<file path="config.mk">
export PLATFORM = asap7
export DESIGN_NAME = ahb3lite_mlayer_master_port
export DESIGN_NICKNAME = d
export VERILOG_FILES = /design/src/rtl/ahb3lite_pkg.sv /design/src/rtl/ahb3lite_mlayer_addr_decode.sv /design/src/rtl/ahb3lite_mlayer_master_port.sv
export SDC_FILE = /design/constraint.sdc
export NUM_CORES = 1
export LEC_CHECK = 0
export BUFFER_PORTS_ARGS = -buffer_cell BUFx2_ASAP7_75t_R
export CAP_MARGIN = 20
export CORE_AREA = 1 1 33.6 33.8
export CORNER = TC
export CTS_CLUSTER_DIAMETER = 10
export DETAILED_ROUTE_END_ITERATION = 16
export DIE_AREA = 0 0 34.6 34.8
export SLEW_MARGIN = 10
export SYNTH_ARGS = -nofsm -noshare
export SYNTH_HDL_FRONTEND = slang
export SYNTH_SLANG_ARGS = --single-unit
</file>
<file path="constraint.sdc">
# times in ps, capacitances in fF
create_clock -name HCLK -period 520 [get_ports HCLK]
set_input_delay 52 -clock HCLK [delete_from_list [all_inputs] [get_ports HCLK]]
set_output_delay 52 -clock HCLK [all_outputs]
set_load 0.5 [all_outputs]
</file>
<file path="src/rtl/ahb3lite_pkg.sv">
// ahb3lite_pkg: shared AHB3-Lite HTRANS/HBURST/HRESP encodings and the burst-length helper
package ahb3lite_pkg;
  localparam logic [1:0] HTRANS_IDLE   = 2'b00;
  localparam logic [1:0] HTRANS_BUSY   = 2'b01;
  localparam logic [1:0] HTRANS_NONSEQ = 2'b10;
  localparam logic [1:0] HTRANS_SEQ    = 2'b11;
  localparam logic [2:0] HBURST_SINGLE = 3'd0;
  localparam logic [2:0] HBURST_INCR   = 3'd1;
  localparam logic [2:0] HBURST_WRAP4  = 3'd2;
  localparam logic [2:0] HBURST_INCR4  = 3'd3;
  localparam logic [2:0] HBURST_WRAP8  = 3'd4;
  localparam logic [2:0] HBURST_INCR8  = 3'd5;
  localparam logic [2:0] HBURST_WRAP16 = 3'd6;
  localparam logic [2:0] HBURST_INCR16 = 3'd7;
  localparam logic       HRESP_OKAY    = 1'b0;
  localparam logic       HRESP_ERROR   = 1'b1;
  function automatic logic [3:0] burst_len(input logic [2:0] hburst);
    return (hburst == HBURST_WRAP4  || hburst == HBURST_INCR4)  ? 4'd2  :
           (hburst == HBURST_WRAP8  || hburst == HBURST_INCR8)  ? 4'd6  :
           (hburst == HBURST_WRAP16 || hburst == HBURST_INCR16) ? 4'd14 : 4'd0;
  endfunction
endpackage

</file>
<file path="src/rtl/ahb3lite_mlayer_addr_decode.sv">
// ahb3lite_mlayer_addr_decode: addr + mask/base windows -> lowest-index one-hot sel, no_hit flag, binary idx
module ahb3lite_mlayer_addr_decode #(
  parameter int HADDR_SIZE = 32,
  parameter int SLAVES     = 8,
  localparam int SW        = SLAVES > 1 ? $clog2(SLAVES) : 1
) (
  input  logic [HADDR_SIZE-1:0] addr,
  input  logic [HADDR_SIZE-1:0] mask [SLAVES],
  input  logic [HADDR_SIZE-1:0] base [SLAVES],
  output logic [SLAVES-1:0]     sel,
  output logic                  no_hit,
  output logic [SW-1:0]         idx
);
  always_comb begin
    sel    = '0;
    no_hit = 1'b1;
    idx    = '0;
    for (int i = SLAVES - 1; i >= 0; i--)
      if ((addr & mask[i]) == (base[i] & mask[i])) begin
        sel    = SLAVES'(1) << i;
        no_hit = 1'b0;
        idx    = SW'(i);
      end
  end
endmodule

</file>
<file path="src/rtl/ahb3lite_mlayer_master_port.sv">
// ahb3lite_mlayer_master_port: AHB slave facing one master (mst_*), decodes and requests slave ports (slv*), default ERROR slave, can_switch/grant handshake
module ahb3lite_mlayer_master_port
  import ahb3lite_pkg::*;
#(
  parameter int HADDR_SIZE    = 32,
  parameter int HDATA_SIZE    = 32,
  parameter int SLAVES        = 8,
  parameter int PRIORITY_BITS = 3
) (
  input  logic                     HCLK,
  input  logic                     HRESETn,
  input  logic [PRIORITY_BITS-1:0] mst_priority,
  input  logic                     mst_HSEL,
  input  logic [HADDR_SIZE-1:0]    mst_HADDR,
  input  logic [HDATA_SIZE-1:0]    mst_HWDATA,
  input  logic                     mst_HWRITE,
  input  logic [2:0]               mst_HSIZE,
  input  logic [2:0]               mst_HBURST,
  input  logic [3:0]               mst_HPROT,
  input  logic [1:0]               mst_HTRANS,
  input  logic                     mst_HMASTLOCK,
  input  logic                     mst_HREADY,
  output logic [HDATA_SIZE-1:0]    mst_HRDATA,
  output logic                     mst_HREADYOUT,
  output logic                     mst_HRESP,
  input  logic [HADDR_SIZE-1:0]    slvHADDRmask [SLAVES],
  input  logic [HADDR_SIZE-1:0]    slvHADDRbase [SLAVES],
  output logic [SLAVES-1:0]        slvHSEL,
  output logic [HADDR_SIZE-1:0]    slvHADDR,
  output logic [HDATA_SIZE-1:0]    slvHWDATA,
  output logic                     slvHWRITE,
  output logic [2:0]               slvHSIZE,
  output logic [2:0]               slvHBURST,
  output logic [3:0]               slvHPROT,
  output logic [1:0]               slvHTRANS,
  output logic                     slvHMASTLOCK,
  input  logic [HDATA_SIZE-1:0]    slvHRDATA [SLAVES],
  input  logic [SLAVES-1:0]        slvHREADY,
  input  logic [SLAVES-1:0]        slvHRESP,
  output logic                     slvHREADYOUT,
  output logic [PRIORITY_BITS-1:0] slvpriority,
  output logic                     can_switch,
  input  logic [SLAVES-1:0]        master_granted
);
  localparam int SW = SLAVES > 1 ? $clog2(SLAVES) : 1;
  typedef enum logic [2:0] {NO_ACCESS, PENDING, GRANTED, ERR1, ERR2} state_t;
  state_t state, nxt, na_next;
  logic [SLAVES-1:0] live_sel, reg_sel;
  logic live_miss, reg_miss;
  logic [SW-1:0] live_idx, reg_idx, slave_sel;
  logic reg_hsel, reg_hwrite, reg_hmastlock, local_ready;
  logic [HADDR_SIZE-1:0] reg_haddr;
  logic [2:0] reg_hsize, reg_hburst;
  logic [3:0] reg_hprot, burst_cnt;
  logic [1:0] reg_htrans;
  logic [PRIORITY_BITS-1:0] reg_priority;
  logic active, hit, dec_err, live_gnt, pend, reg_req, boundary, granted_cs;
  ahb3lite_mlayer_addr_decode #(.HADDR_SIZE(HADDR_SIZE), .SLAVES(SLAVES)) u_live_dec (
    .addr(mst_HADDR), .mask(slvHADDRmask), .base(slvHADDRbase),
    .sel(live_sel), .no_hit(live_miss), .idx(live_idx)
  );
  ahb3lite_mlayer_addr_decode #(.HADDR_SIZE(HADDR_SIZE), .SLAVES(SLAVES)) u_reg_dec (
    .addr(reg_haddr), .mask(slvHADDRmask), .base(slvHADDRbase),
    .sel(reg_sel), .no_hit(reg_miss), .idx(reg_idx)
  );
  assign active   = mst_HSEL & mst_HTRANS[1];
  assign hit      = active & ~live_miss;
  assign dec_err  = active & live_miss;
  assign live_gnt = master_granted[live_idx];
  assign pend     = state == PENDING;
  assign reg_req  = reg_hsel & reg_htrans[1] & ~reg_miss;
  assign na_next  = !mst_HREADY ? NO_ACCESS :
                    dec_err     ? ERR1      :
                    hit         ? (live_gnt ? GRANTED : PENDING) : NO_ACCESS;
  always_ff @(posedge HCLK or negedge HRESETn)
    if (!HRESETn) state <= NO_ACCESS;
    else state <= nxt;
  always_comb begin
    nxt = state;
    case (state)
      NO_ACCESS, ERR2: nxt = na_next;
      PENDING:         nxt = (master_granted[reg_idx] & slvHREADY[reg_idx]) ? GRANTED : PENDING;
      GRANTED:         nxt = mst_HREADY ? na_next : GRANTED;
      ERR1:            nxt = ERR2;
      default:         nxt = NO_ACCESS;
    endcase
  end
  always_ff @(posedge HCLK or negedge HRESETn)
    if (!HRESETn) begin
      reg_hsel      <= 1'b0;
      reg_haddr     <= '0;
      reg_hwrite    <= 1'b0;
      reg_hsize     <= '0;
      reg_hburst    <= HBURST_SINGLE;
      reg_hprot     <= '0;
      reg_htrans    <= HTRANS_IDLE;
      reg_hmastlock <= 1'b0;
      reg_priority  <= '0;
      slave_sel     <= '0;
      local_ready   <= 1'b1;
      burst_cnt     <= '0;
    end else if (mst_HREADY) begin
      reg_hsel      <= mst_HSEL;
      reg_haddr     <= mst_HADDR;
      reg_hwrite    <= mst_HWRITE;
      reg_hsize     <= mst_HSIZE;
      reg_hburst    <= mst_HBURST;
      reg_hprot     <= mst_HPROT;
      reg_htrans    <= mst_HTRANS;
      reg_hmastlock <= mst_HMASTLOCK;
      reg_priority  <= mst_priority;
      slave_sel     <= live_idx;
      local_ready   <= ~active;
      burst_cnt     <= mst_HTRANS == HTRANS_NONSEQ ? burst_len(mst_HBURST) :
                       mst_HTRANS == HTRANS_SEQ    ? burst_cnt - 4'd1 : burst_cnt;
    end
  // a slave port sees an undefined-length burst resume as a fresh NONSEQ after a stall
  assign slvHSEL      = pend ? ({SLAVES{reg_req}} & reg_sel) : ({SLAVES{hit}} & live_sel);
  assign slvHADDR     = pend ? reg_haddr     : mst_HADDR;
  assign slvHWRITE    = pend ? reg_hwrite    : mst_HWRITE;
  assign slvHSIZE     = pend ? reg_hsize     : mst_HSIZE;
  assign slvHBURST    = pend ? reg_hburst    : mst_HBURST;
  assign slvHPROT     = pend ? reg_hprot     : mst_HPROT;
  assign slvHMASTLOCK = pend ? reg_hmastlock : mst_HMASTLOCK;
  assign slvpriority  = pend ? reg_priority  : mst_priority;
  assign slvHTRANS    = !pend ? mst_HTRANS :
                        (reg_htrans == HTRANS_SEQ && reg_hburst == HBURST_INCR) ? HTRANS_NONSEQ : reg_htrans;
  assign slvHWDATA    = mst_HWDATA;
  assign slvHREADYOUT = pend ? slvHREADY[reg_idx] : mst_HREADY & |(live_sel & slvHREADY);
  assign mst_HRDATA    = slvHRDATA[slave_sel];
  assign mst_HREADYOUT = state == GRANTED ? slvHREADY[slave_sel] :
                         state == ERR1    ? 1'b0 :
                         state == ERR2    ? 1'b1 : local_ready;
  assign mst_HRESP     = state == GRANTED ? slvHRESP[slave_sel] :
                         (state == ERR1 || state == ERR2) ? HRESP_ERROR : HRESP_OKAY;
  assign boundary   = mst_HTRANS == HTRANS_IDLE ||
                      (mst_HTRANS == HTRANS_NONSEQ && mst_HBURST == HBURST_SINGLE) ||
                      (mst_HTRANS == HTRANS_SEQ && mst_HBURST > HBURST_INCR && burst_cnt == 4'd0);
  assign granted_cs = ~mst_HSEL | (~mst_HMASTLOCK & mst_HREADY & boundary);
  assign can_switch = state == NO_ACCESS ? ~(hit & live_gnt) :
                      state == PENDING   ? ~master_granted[reg_idx] :
                      state == GRANTED   ? granted_cs : 1'b1;
endmodule

</file>
==> results of run 1 <==
[metrics by stage]
| step | hold WS, ps | setup TNS [ps] | cell area, µm² |
|---|---|---|---|
| floorplan | 25.3 | 0 | 265 |
| global placement | 58.5 | -49.2 | 357 |
| detailed placement | 59.0 | -52.7 | 357 |
| CTS | 9.18 | -441 | 361 |
| global route | 9.26 | -557 | 362 |
| finish | 6.55 | -437 | 362 |
[Yosys cell counts, drive strengths merged (3+ instances only)]
| master | instances |
|---|---|
| AND2 | 119 |
| AND3 | 12 |
| AND4 | 51 |
| AO21 | 291 |
| AO22 | 241 |
| AO221 | 4 |
| AO32 | 5 |
| AO33 | 4 |
| AOI21 | 3 |
| AOI22 | 144 |
| BUF | 174 |
| DFFASRHQN | 61 |
| INV | 24 |
| NAND2 | 23 |
| NOR2 | 106 |
| NOR3 | 4 |
| OA21 | 7 |
| OA211 | 82 |
| OA31 | 3 |
| OAI21 | 5 |
| OAI22 | 5 |
| OR2 | 78 |
| OR3 | 9 |
| OR4 | 77 |
| XNOR2 | 256 |
| XOR2 | 256 |
[power by group]
| part | total [mW] | internal (mW) | switching [mW] | leakage, nW |
|---|---|---|---|---|
| clock | 0.138 | 0.0673 | 0.0704 | 2.93 |
| combinational | 0.903 | 0.508 | 0.396 | 277 |
| sequential | 0.140 | 0.126 | 0.0135 | 10.5 |
| total | 1.18 | 0.701 | 0.480 | 291 |
[layer usage]
metal	wire [µm]	up-vias	part of all wire	GRT usage
M6	9	2	0.00060	0.000716
M5	1030	40	0.068	0.0584
M3	6940	2815	0.46	0.285
M2	4590	15800	0.30	0.271
M4	2490	640	0.17	0.0857
M1	-	9680	-	-
M7	0	-	0	0
[cell usage in the layout, fill, tap and decap left out, drive strengths merged, types with 9 or more instances in the layout]
cell type,n
OA211,83
AO21,291
AND4,51
NOR2,106
OR4,77
DFFASRHQN,61
XNOR2,256
NAND2,23
TIEHI,61
XOR2,256
OR2,78
AOI22,144
AO22,241
OR3,9
BUF,1292
INV,30
AND2,119
AND3,12
[sequential cells by signal, indices dropped and copies added, names as in the netlist]
register / cells
reg_haddr: 32
burst_cnt: 4
reg_hprot: 4
reg_hburst: 3
reg_hsize: 3
reg_priority: 3
slave_sel: 3
state: 3
reg_htrans: 2
local_ready: 1
reg_hmastlock: 1
reg_hsel: 1
reg_hwrite: 1
[critical path, delay by kind of cell (launching register included)]
kind | cells | cell delay, ps
AOI/OAI and AO/OA | 5 | 170
xor gates and xnor gates | 1 | 18
buffers and inverters | 3 | 79
DFF | 1 | 67
and+or+nand+nor | 4 | 141
[final cells by class]
| type | count | area (µm²) |
|---|---|---|
| fillers | 5411 | 702 |
| multi-input cells | 1791 | 222 |
| repair buffers | 1282 | 102 |
| flip-flops and latches | 61 | 23.1 |
| well taps | 303 | 8.84 |
| tie cells | 61 | 2.67 |
| clock buffers | 10 | 1.65 |
| inverters | 24 | 1.12 |
| clock inverters | 6 | 0.583 |
[final timing paths]
path	start	endpoint	slack, ps	cells past startpoint
max	reg_haddr[2]	can_switch	-79	13
min	HRESETn	reg_haddr[23]	7	1
max reg2reg	reg_haddr[2]	state[0]	27	14
min reg2reg	local_ready	local_ready	59	1
max in group asynchronous	HRESETn	reg_haddr[25]	353	2
min in group HCLK	mst_HPROT[2]	reg_hprot[2]	14	2
[cells by family after synthesis]
family,count (synthesis),share of synthesized area
xor gates and xnor gates,512,0.320
other,1,0.000167
and+or+nand+nor,479,0.168
DFF,61,0.0881
buffers and inverters,198,0.0689
AOI/OAI and AO/OA,799,0.355
[timing repair]
item | 4_1_cts | 5_1_grt
hold buffers | 0 | 0
setup buffers | 8 | 10
gates resized for setup | 20 | 10
gates cloned | 0 | 1
setup endpoints to repair | 9 | 10
pin swaps | 23 | 16
==> run_results.csv, run 1 <==
group,metric,value,unit
sta,setup-violations-final,9,
floorplan,ioPinCount,1002,
logic_synthesis,synthesis.instances,2050,
detailed_routing,post_drt_wl_per_cell,4.26,µm
status,failed_checks,"setup timing",
logic_synthesis,yosysWarnings,1,
clock_network,clock-root-buffer,"BUFx8",
clock_network,clock_sinks,61,
setup_path,critPathMaxFanout,8,
sta,relSlewSlack,0.298,
setup_path,cp.arrival,547,ps
setup_path,cp_cell_sequence,"BUFx6f, BUFx6f, XNOR2x1, AO22x1, OR4x1, OR4x1, OA211x2, AO222x2, OR2x2, OAI22x1, OA31x2, OR3x1, BUFx3",
global_routing,grt_pass1_wl,19.4,mm
clock_network,cts_tree,"built",
sta,fmax,1.67,GHz
finish,n_antenna_cell,0,
detailed_routing,first_pass_iters,4,
power_and_ir_drop,vdd_drop_max,1.46,mV
finish,area_growth,38.0,%
logic_synthesis,ys_ff_latch,61,
clock_network,cts_max_path_buffers,2,
sta,fin_crit,599,ps
clock_network,numCtsBuffers,9,
floorplan,core,0.00106,mm²
floorplan,fp-row-count,121,
logic_synthesis,yosysTopAreaCellShare,0.156,
min_path,min_path_type,"input port to asynchronous set/reset pin",
floorplan,die_h,34.8,µm
global_routing,grt_start_max_net_pins,98,
power_and_ir_drop,leakage,291,nW
setup_path,slowest_delay,67,ps
detailed_routing,dr_total_vias,29000,
logic_synthesis,yosysTopAreaCell,"XOR2x2",
logic_synthesis,synth_area_leaders,"XOR2x2, AO22x1, AO21x1, DFFASRHQNx1, XNOR2x1",
status,status,"complete, but fails checks",
floorplan,dieArea,0.00120,mm²
setup_path,crit_slowest_cell,"DFFASRHQNx1",
sta,fin_crit_sh,1.15,
logic_synthesis,synth_cell_types,37,
logic_synthesis,synth_area,263,µm²
finish,final_nets,4107,
setup_path,cp.required,468,ps
power_and_ir_drop,p_per_area,3260,mW/mm²
detailed_routing,final_antenna_net_count,0,
finish,drive_gt1_frac,0.618,
logic_synthesis,async_flop_share,1.00,
sta,setup_ws,-79.2,ps
detailed_routing,via_per_inst,8.19,
power_and_ir_drop,total_power,1.18,mW
logic_synthesis,yosysSeqAreaShare,0.0881,
detailed_routing,wl,15.1,mm
placement,hpwlAfterDp,13.3,mm
setup_path,critPathLaunchType,"register",
setup_path,endpoint_kind,"primary output",
logic_synthesis,syn_avg_cell_area,0.128,µm²
clock_network,cts_max_level,3,
floorplan,start_util,0.247,
global_routing,grt.total_usage,0.143,
finish,final_cell_count_no_fill,3538,
global_routing,grt-ovfl-total,0,
detailed_routing,drc_errors,0,
sta,slew_viol_final,0,
floorplan,die_x,34.6,µm
global_routing,grt_pass1_vias,24900,
setup_path,worstSetupPathType,"register to primary output",
detailed_routing,first_iter_violations,513,
run,drv_cap,0,
sta,finalHoldViolCount,0,
clock_network,clk_latency,60,ps
finish,final_util,0.341,
sta,tightest_slew,225,ps
sta,rsz0062_at_grt,"true",
logic_synthesis,synth_flop_cell,"DFFASRHQNx1",
clock_network,path_clk_slew,19,ps
placement,dpl.cell_count,3504,
placement,gp_routability_congestion,0.650,
placement,portBuffers,937,
placement,pre_cts_ws,-26.3,ps
sta,finClkSkew,3.59,ps
(Power assumes the default switching activity.)
==> run 2: changes to the inputs <==
--- a/config.mk
+++ b/config.mk
@@ -7,11 +7,12 @@
 export LEC_CHECK = 0
 export BUFFER_PORTS_ARGS = -buffer_cell BUFx2_ASAP7_75t_R
 export CAP_MARGIN = 20
-export CORE_AREA = 1 1 33.6 33.8
+export CORE_AREA = 1 1 32.8 33
 export CORNER = TC
+export CTS_BUF_LIST = BUFx4_ASAP7_75t_R
 export CTS_CLUSTER_DIAMETER = 10
 export DETAILED_ROUTE_END_ITERATION = 16
-export DIE_AREA = 0 0 34.6 34.8
+export DIE_AREA = 0 0 33.8 34
 export SLEW_MARGIN = 10
 export SYNTH_ARGS = -nofsm -noshare
 export SYNTH_HDL_FRONTEND = slang
==> run_results.csv, run 2 (synthesis gave the netlist of run 1 again) <==
group,metric,value,unit
finish,top_register,"reg_haddr",
setup_path,endpoint_kind,"primary output",
detailed_routing,dr_total_vias,28900,
setup_path,worstSetupPathType,"register to primary output",
setup_path,cp_num_buf_inv,4,
sta,relSlewSlack,0.334,
setup_path,crit_slowest_cell,"DFFASRHQNx1",
setup_path,critPathMaxFanout,8,
finish,final_nets,4041,
sta,setup-violations-final,10,
clock_network,clock_sinks,61,
detailed_routing,post_drt_wl_per_cell,4.21,µm
finish,design_area,355,µm²
setup_path,cp_cell_sequence,"BUFx6f, BUFx6f, XNOR2x1, AO22x1, OR4x1, OR4x1, BUFx3, OA211x2, OA211x2, AO21x1, OAI22x1, NOR3x1, AO21x1, BUFx3",
power_and_ir_drop,leakage,283,nW
setup_path,critPathLaunchType,"register",
detailed_routing,final_antenna_net_count,0,
detailed_routing,drc_errors,0,
finish,n_antenna_cell,0,
setup_path,path_depth,14,
power_and_ir_drop,p_per_area,3160,mW/mm²
sta,finClkSkew,5.05,ps
detailed_routing,wl,14.6,mm
floorplan,dieArea,0.00115,mm²
run,drv_cap,0,
clock_network,clock-root-buffer,"BUFx4",
global_routing,grt_pass1_wl,19.0,mm
placement,portBuffers,937,
sta,tns,-602,ps
clock_network,cts_tree,"built",
clock_network,cts_max_path_buffers,2,
sta,setup_ws,-91.6,ps
sta,fmax,1.63,GHz
global_routing,grt.total_usage,0.146,
clock_network,numCtsBuffers,9,
placement,placed_area,349,µm²
finish,area_growth,35.4,%
global_routing,grt_start_max_net_pins,98,
placement,gp_routability_congestion,0.639,
finish,reg_top3,"reg_haddr x32, burst_cnt x4, reg_hprot x4",
sta,tightest_slew,213,ps
power_and_ir_drop,total_power,1.12,mW
setup_path,cp.arrival,560,ps
detailed_routing,wl_m2,4.44,mm
status,status,"complete, but fails checks",
finish,most-common-layout-cells,"BUFx2, AO21x1, XOR2x2",
power_and_ir_drop,vdd_drop_max,1.37,mV
floorplan,start_util,0.260,
setup_path,crit_family,"compound AO/OA/AOI/OAI gates",
detailed_routing,wl_m3,6.79,mm
sta,rsz0062_at_grt,"true",
floorplan,die_h,34,µm
setup_path,ff2ff_path_depth,13,
finish,layout_commonest_cell,"BUFx2",
min_path,min_path_type,"input port to asynchronous set/reset pin",
floorplan,ioPinCount,1002,
clock_network,cts_max_level,3,
global_routing,grt_pass1_vias,24800,
floorplan,core,0.00101,mm²
sta,fin_crit_sh,1.18,
setup_path,cp.required,468,ps
status,failed_checks,"setup timing",
clock_network,clk_latency,72,ps
detailed_routing,first_iter_violations,450,
detailed_routing,wl_m4,2.47,mm
sta,slew_viol_final,0,
finish,largest_reg_flops,32,
sta,finalHoldViolCount,0,
floorplan,fp-row-count,118,
clock_network,path_clk_slew,28,ps
setup_path,slowest_delay,73,ps
sta,fin_crit,612,ps
detailed_routing,via_per_inst,8.33,
finish,drive_gt1_frac,0.610,
floorplan,die_x,33.8,µm
sta,hold-worst-slack,8.92,ps
detailed_routing,first_pass_iters,4,
placement,hpwlAfterDp,12.7,mm
global_routing,grt-ovfl-total,0,
run 2: cell types whose count changed in the layout (fill, tap and decap cells not counted), moves of 3 or more:
| cell | delta |
|---|---|
| BUFx3 | -78 |
| BUFx2 | +13 |
| BUFx4 | +9 |
| BUFx8 | -9 |
| BUFx6f | -4 |
| INVx2 | +3 |
run 2: area by class of cell:
cell class                      instances  area, µm²
Tap cell                              296       8.63
Tie cell                               61       2.67
Sequential cell                        61       23.1
Timing Repair Buffer                 1216       96.6
Fill cell                            5180        656
Multi-Input combinational cell       1791        222
Clock inverter                          7      0.802
Inverter                               24       1.12
Clock buffer                            9      0.919
run 2: power breakdown:
group,internal [mW],switching (mW)
sequential,0.125,0.0135
clock,0.0375,0.0702
combinational,0.488,0.390
total,0.651,0.473
run 2: final timing paths:
path / start / endpoint / slack (ps)
worst max-delay path: reg_haddr[23] / slvHREADYOUT / -92
worst max register to register: reg_haddr[23] / state[0] / 24
min in group HCLK: mst_HSEL / reg_hsel / 9
max in group asynchronous: HRESETn / local_ready / 426
worst min register to register: local_ready / local_ready / 58
worst min-delay path: HRESETn / reg_haddr[2] / 9
run 2: worst min-delay path, stage by stage:
cell and delay (ps):
BUFx2 13, BUFx2 23, BUFx2 24
run 2: repair_timing:
item                       CTS  global route
hold buffers                14             1
setup buffers               18             7
hold endpoints to repair    14             1
pin swaps                   30            10
gates cloned                 1             0
setup endpoints to repair    9            11
gates resized for setup     33             2
run 2: stage by stage:
stage	std cells	setup slack (ps)	utilization
floorplan	2110	51.1	-
global placement	3408	-30.6	0.345
detailed placement	3408	-31.4	0.345
CTS	3457	-90.5	0.351
global route	3465	-107	0.351
finish	3465	-91.6	0.351
run 2: metal layers:
metal / track usage / part of all wire / vias to the layer above
M1: - / - / 9556
M2: 0.280 / 0.30 / 15600
M3: 0.295 / 0.47 / 3013
M4: 0.0887 / 0.17 / 622
M5: 0.0506 / 0.060 / 46
M6: 0.00219 / 0.0016 / 6
M7: 0 / 0 / -
==> run 3: changes to the inputs <==
--- a/config.mk
+++ b/config.mk
@@ -13,6 +13,7 @@
 export CTS_CLUSTER_DIAMETER = 10
 export DETAILED_ROUTE_END_ITERATION = 16
 export DIE_AREA = 0 0 33.8 34
+export REMOVE_ABC_BUFFERS = 1
 export SLEW_MARGIN = 10
 export SYNTH_ARGS = -nofsm -noshare
 export SYNTH_HDL_FRONTEND = slang
==> run_results.csv, run 3 (synthesis gave the netlist of run 1 again) <==
group,metric,value,unit
setup_path,r2r_slack,27,ps
status,failed_checks,"setup timing",
clock_network,clock-root-buffer,"BUFx4",
sta,fin_crit_sh,1.16,
global_routing,grt_start_max_net_pins,138,
detailed_routing,wl,15.2,mm
min_path,min_path_type,"input port to register",
global_routing,grt-ovfl-total,0,
finish,final_nets,4028,
detailed_routing,drc_errors,0,
placement,portBuffers,937,
floorplan,ioPinCount,1002,
floorplan,core,0.00101,mm²
sta,slew_viol_final,0,
setup_path,critPathLaunchType,"register",
setup_path,crit_slowest_cell,"DFFASRHQNx1",
setup_path,cp_cell_sequence,"BUFx6f, XNOR2x2, AO22x1, OR4x1, OR4x1, NAND2x2, BUFx3, BUFx6f, OA211x2, AO21x1, OAI22x1, OA31x2, OR3x1, BUFx3",
global_routing,grt_pass1_wl,19.7,mm
floorplan,die_x,33.8,µm
power_and_ir_drop,p_per_area,3130,mW/mm²
finish,top_register,"reg_haddr",
global_routing,grt.total_usage,0.152,
sta,fin_crit,604,ps
sta,setup_ws,-83.9,ps
detailed_routing,first_pass_iters,6,
clock_network,clock_sinks,61,
finish,area_growth,35.1,%
setup_path,worstSetupPathType,"register to primary output",
floorplan,dieArea,0.00115,mm²
finish,final_util,0.351,
finish,drive_gt1_frac,0.608,
clock_network,cts_max_path_buffers,2,
sta,relSlewSlack,0.372,
placement,gp_routability_congestion,0.645,
clock_network,cts_max_level,3,
floorplan,die_h,34,µm
detailed_routing,dr_total_vias,28600,
setup_path,slowest_delay,66,ps
setup_path,cp.arrival,552,ps
placement,hpwlAfterDp,13.4,mm
clock_network,path_clk_slew,28,ps
clock_network,clk_latency,70,ps
setup_path,cp.required,468,ps
setup_path,critPathMaxFanout,7,
run,drv_cap,0,
global_routing,grt_pass1_vias,24800,
sta,tightest_slew,201,ps
sta,fmax,1.66,GHz
detailed_routing,post_drt_wl_per_cell,4.42,µm
finish,reg_top3,"reg_haddr x32, burst_cnt x4, reg_hprot x4",
sta,hold-worst-slack,6.37,ps
clock_network,numCtsBuffers,9,
power_and_ir_drop,vdd_drop_max,1.30,mV
sta,rsz0062_at_grt,"true",
finish,largest_reg_flops,32,
status,status,"complete, but fails checks",
detailed_routing,first_iter_violations,487,
setup_path,endpoint_kind,"primary output",
clock_network,cts_tree,"built",
finish,n_antenna_cell,0,
sta,finClkSkew,5.28,ps
power_and_ir_drop,leakage,283,nW
floorplan,fp-row-count,118,
detailed_routing,final_antenna_net_count,0,
detailed_routing,via_per_inst,8.28,
floorplan,start_util,0.260,
finish,layout_commonest_cell,"BUFx2",
sta,finalHoldViolCount,0,
sta,setup-violations-final,10,
finish,most-common-layout-cells,"BUFx2, AO21x1, XOR2x2",
==> run 3: cell types whose count changed in the layout (fill, tap and decap cells not counted), sizes merged <==
cell	before	now
BUF	1225	1212
==> run 3: what timing repair did <==
| action | 4_1_cts | 5_1_grt |
|---|---|---|
| setup buffers | 17 | 14 |
| gates cloned | 2 | 0 |
| endpoints found under the setup margin | 10 | 10 |
| endpoints found under the hold margin | 13 | 0 |
| hold buffers | 13 | 0 |
| pin swaps | 43 | 28 |
| resized for setup | 32 | 11 |
==> run 3: worst paths after layout <==
path	cells past startpoint	startpoint	end
setup reg to reg	14	reg_haddr[31]	state[0]
min in group asynchronous	2	HRESETn	reg_hwrite
hold reg to reg	1	local_ready	local_ready
max in group asynchronous	3	HRESETn	reg_haddr[14]
setup / recovery	14	reg_haddr[31]	can_switch
hold / removal	2	mst_HBURST[1]	reg_hburst[1]
==> run 3: final cells by class <==
class	instances	area (µm²)
multi-input cells	1791	222
repair buffers	1203	95.7
clock buffers	9	0.919
clock inverters	7	0.802
inverters	24	1.12
flip-flops and latches	61	23.1
fillers	5184	657
well taps	296	8.63
tie cells	61	2.67
==> run 3: power breakdown <==
part | internal (mW) | switching (mW) | total, mW
clock network | 0.0374 | 0.0653 | 0.103
logic | 0.483 | 0.383 | 0.866
registers | 0.125 | 0.0141 | 0.139
total | 0.645 | 0.463 | 1.11
==> run 3: worst max-delay path, delay by kind of cell, from the launching register on <==
family | cells | cell delay (ps)
AND/OR/NAND/NOR | 4 | 156
buffers and inverters | 4 | 87
AO/OA/AOI/OAI | 5 | 114
XOR/XNOR | 1 | 43
flip-flops | 1 | 66
==> run 3: layer usage <==
metal | share of wire | track usage | wire length, µm
M2 | 0.29 | 0.276 | 4410
M4 | 0.18 | 0.102 | 2710
M3 | 0.45 | 0.303 | 6920
M6 | 0.015 | 0.0224 | 234
M7 | 0 | 0 | 0
M5 | 0.063 | 0.0528 | 961
==> run 3: metrics by stage <==
| step | setup slack [ps] | area [µm²] | total power [mW] | TNS (ps) | instances |
|---|---|---|---|---|---|
| 2_1_floorplan | -551 | 248 | 0.629 | -17241 | 1936 |
| 3_3_place_gp | -15.3 | 348 | 0.987 | -15.3 | 3391 |
| 3_5_place_dp | -19.0 | 348 | 0.990 | -21.6 | 3391 |
| 4_1_cts | -84.2 | 353 | 1.10 | -476 | 3438 |
| 5_1_grt | -96.2 | 355 | 1.14 | -629 | 3452 |
| 6_report | -83.9 | 355 | 1.11 | -514 | 3452 |
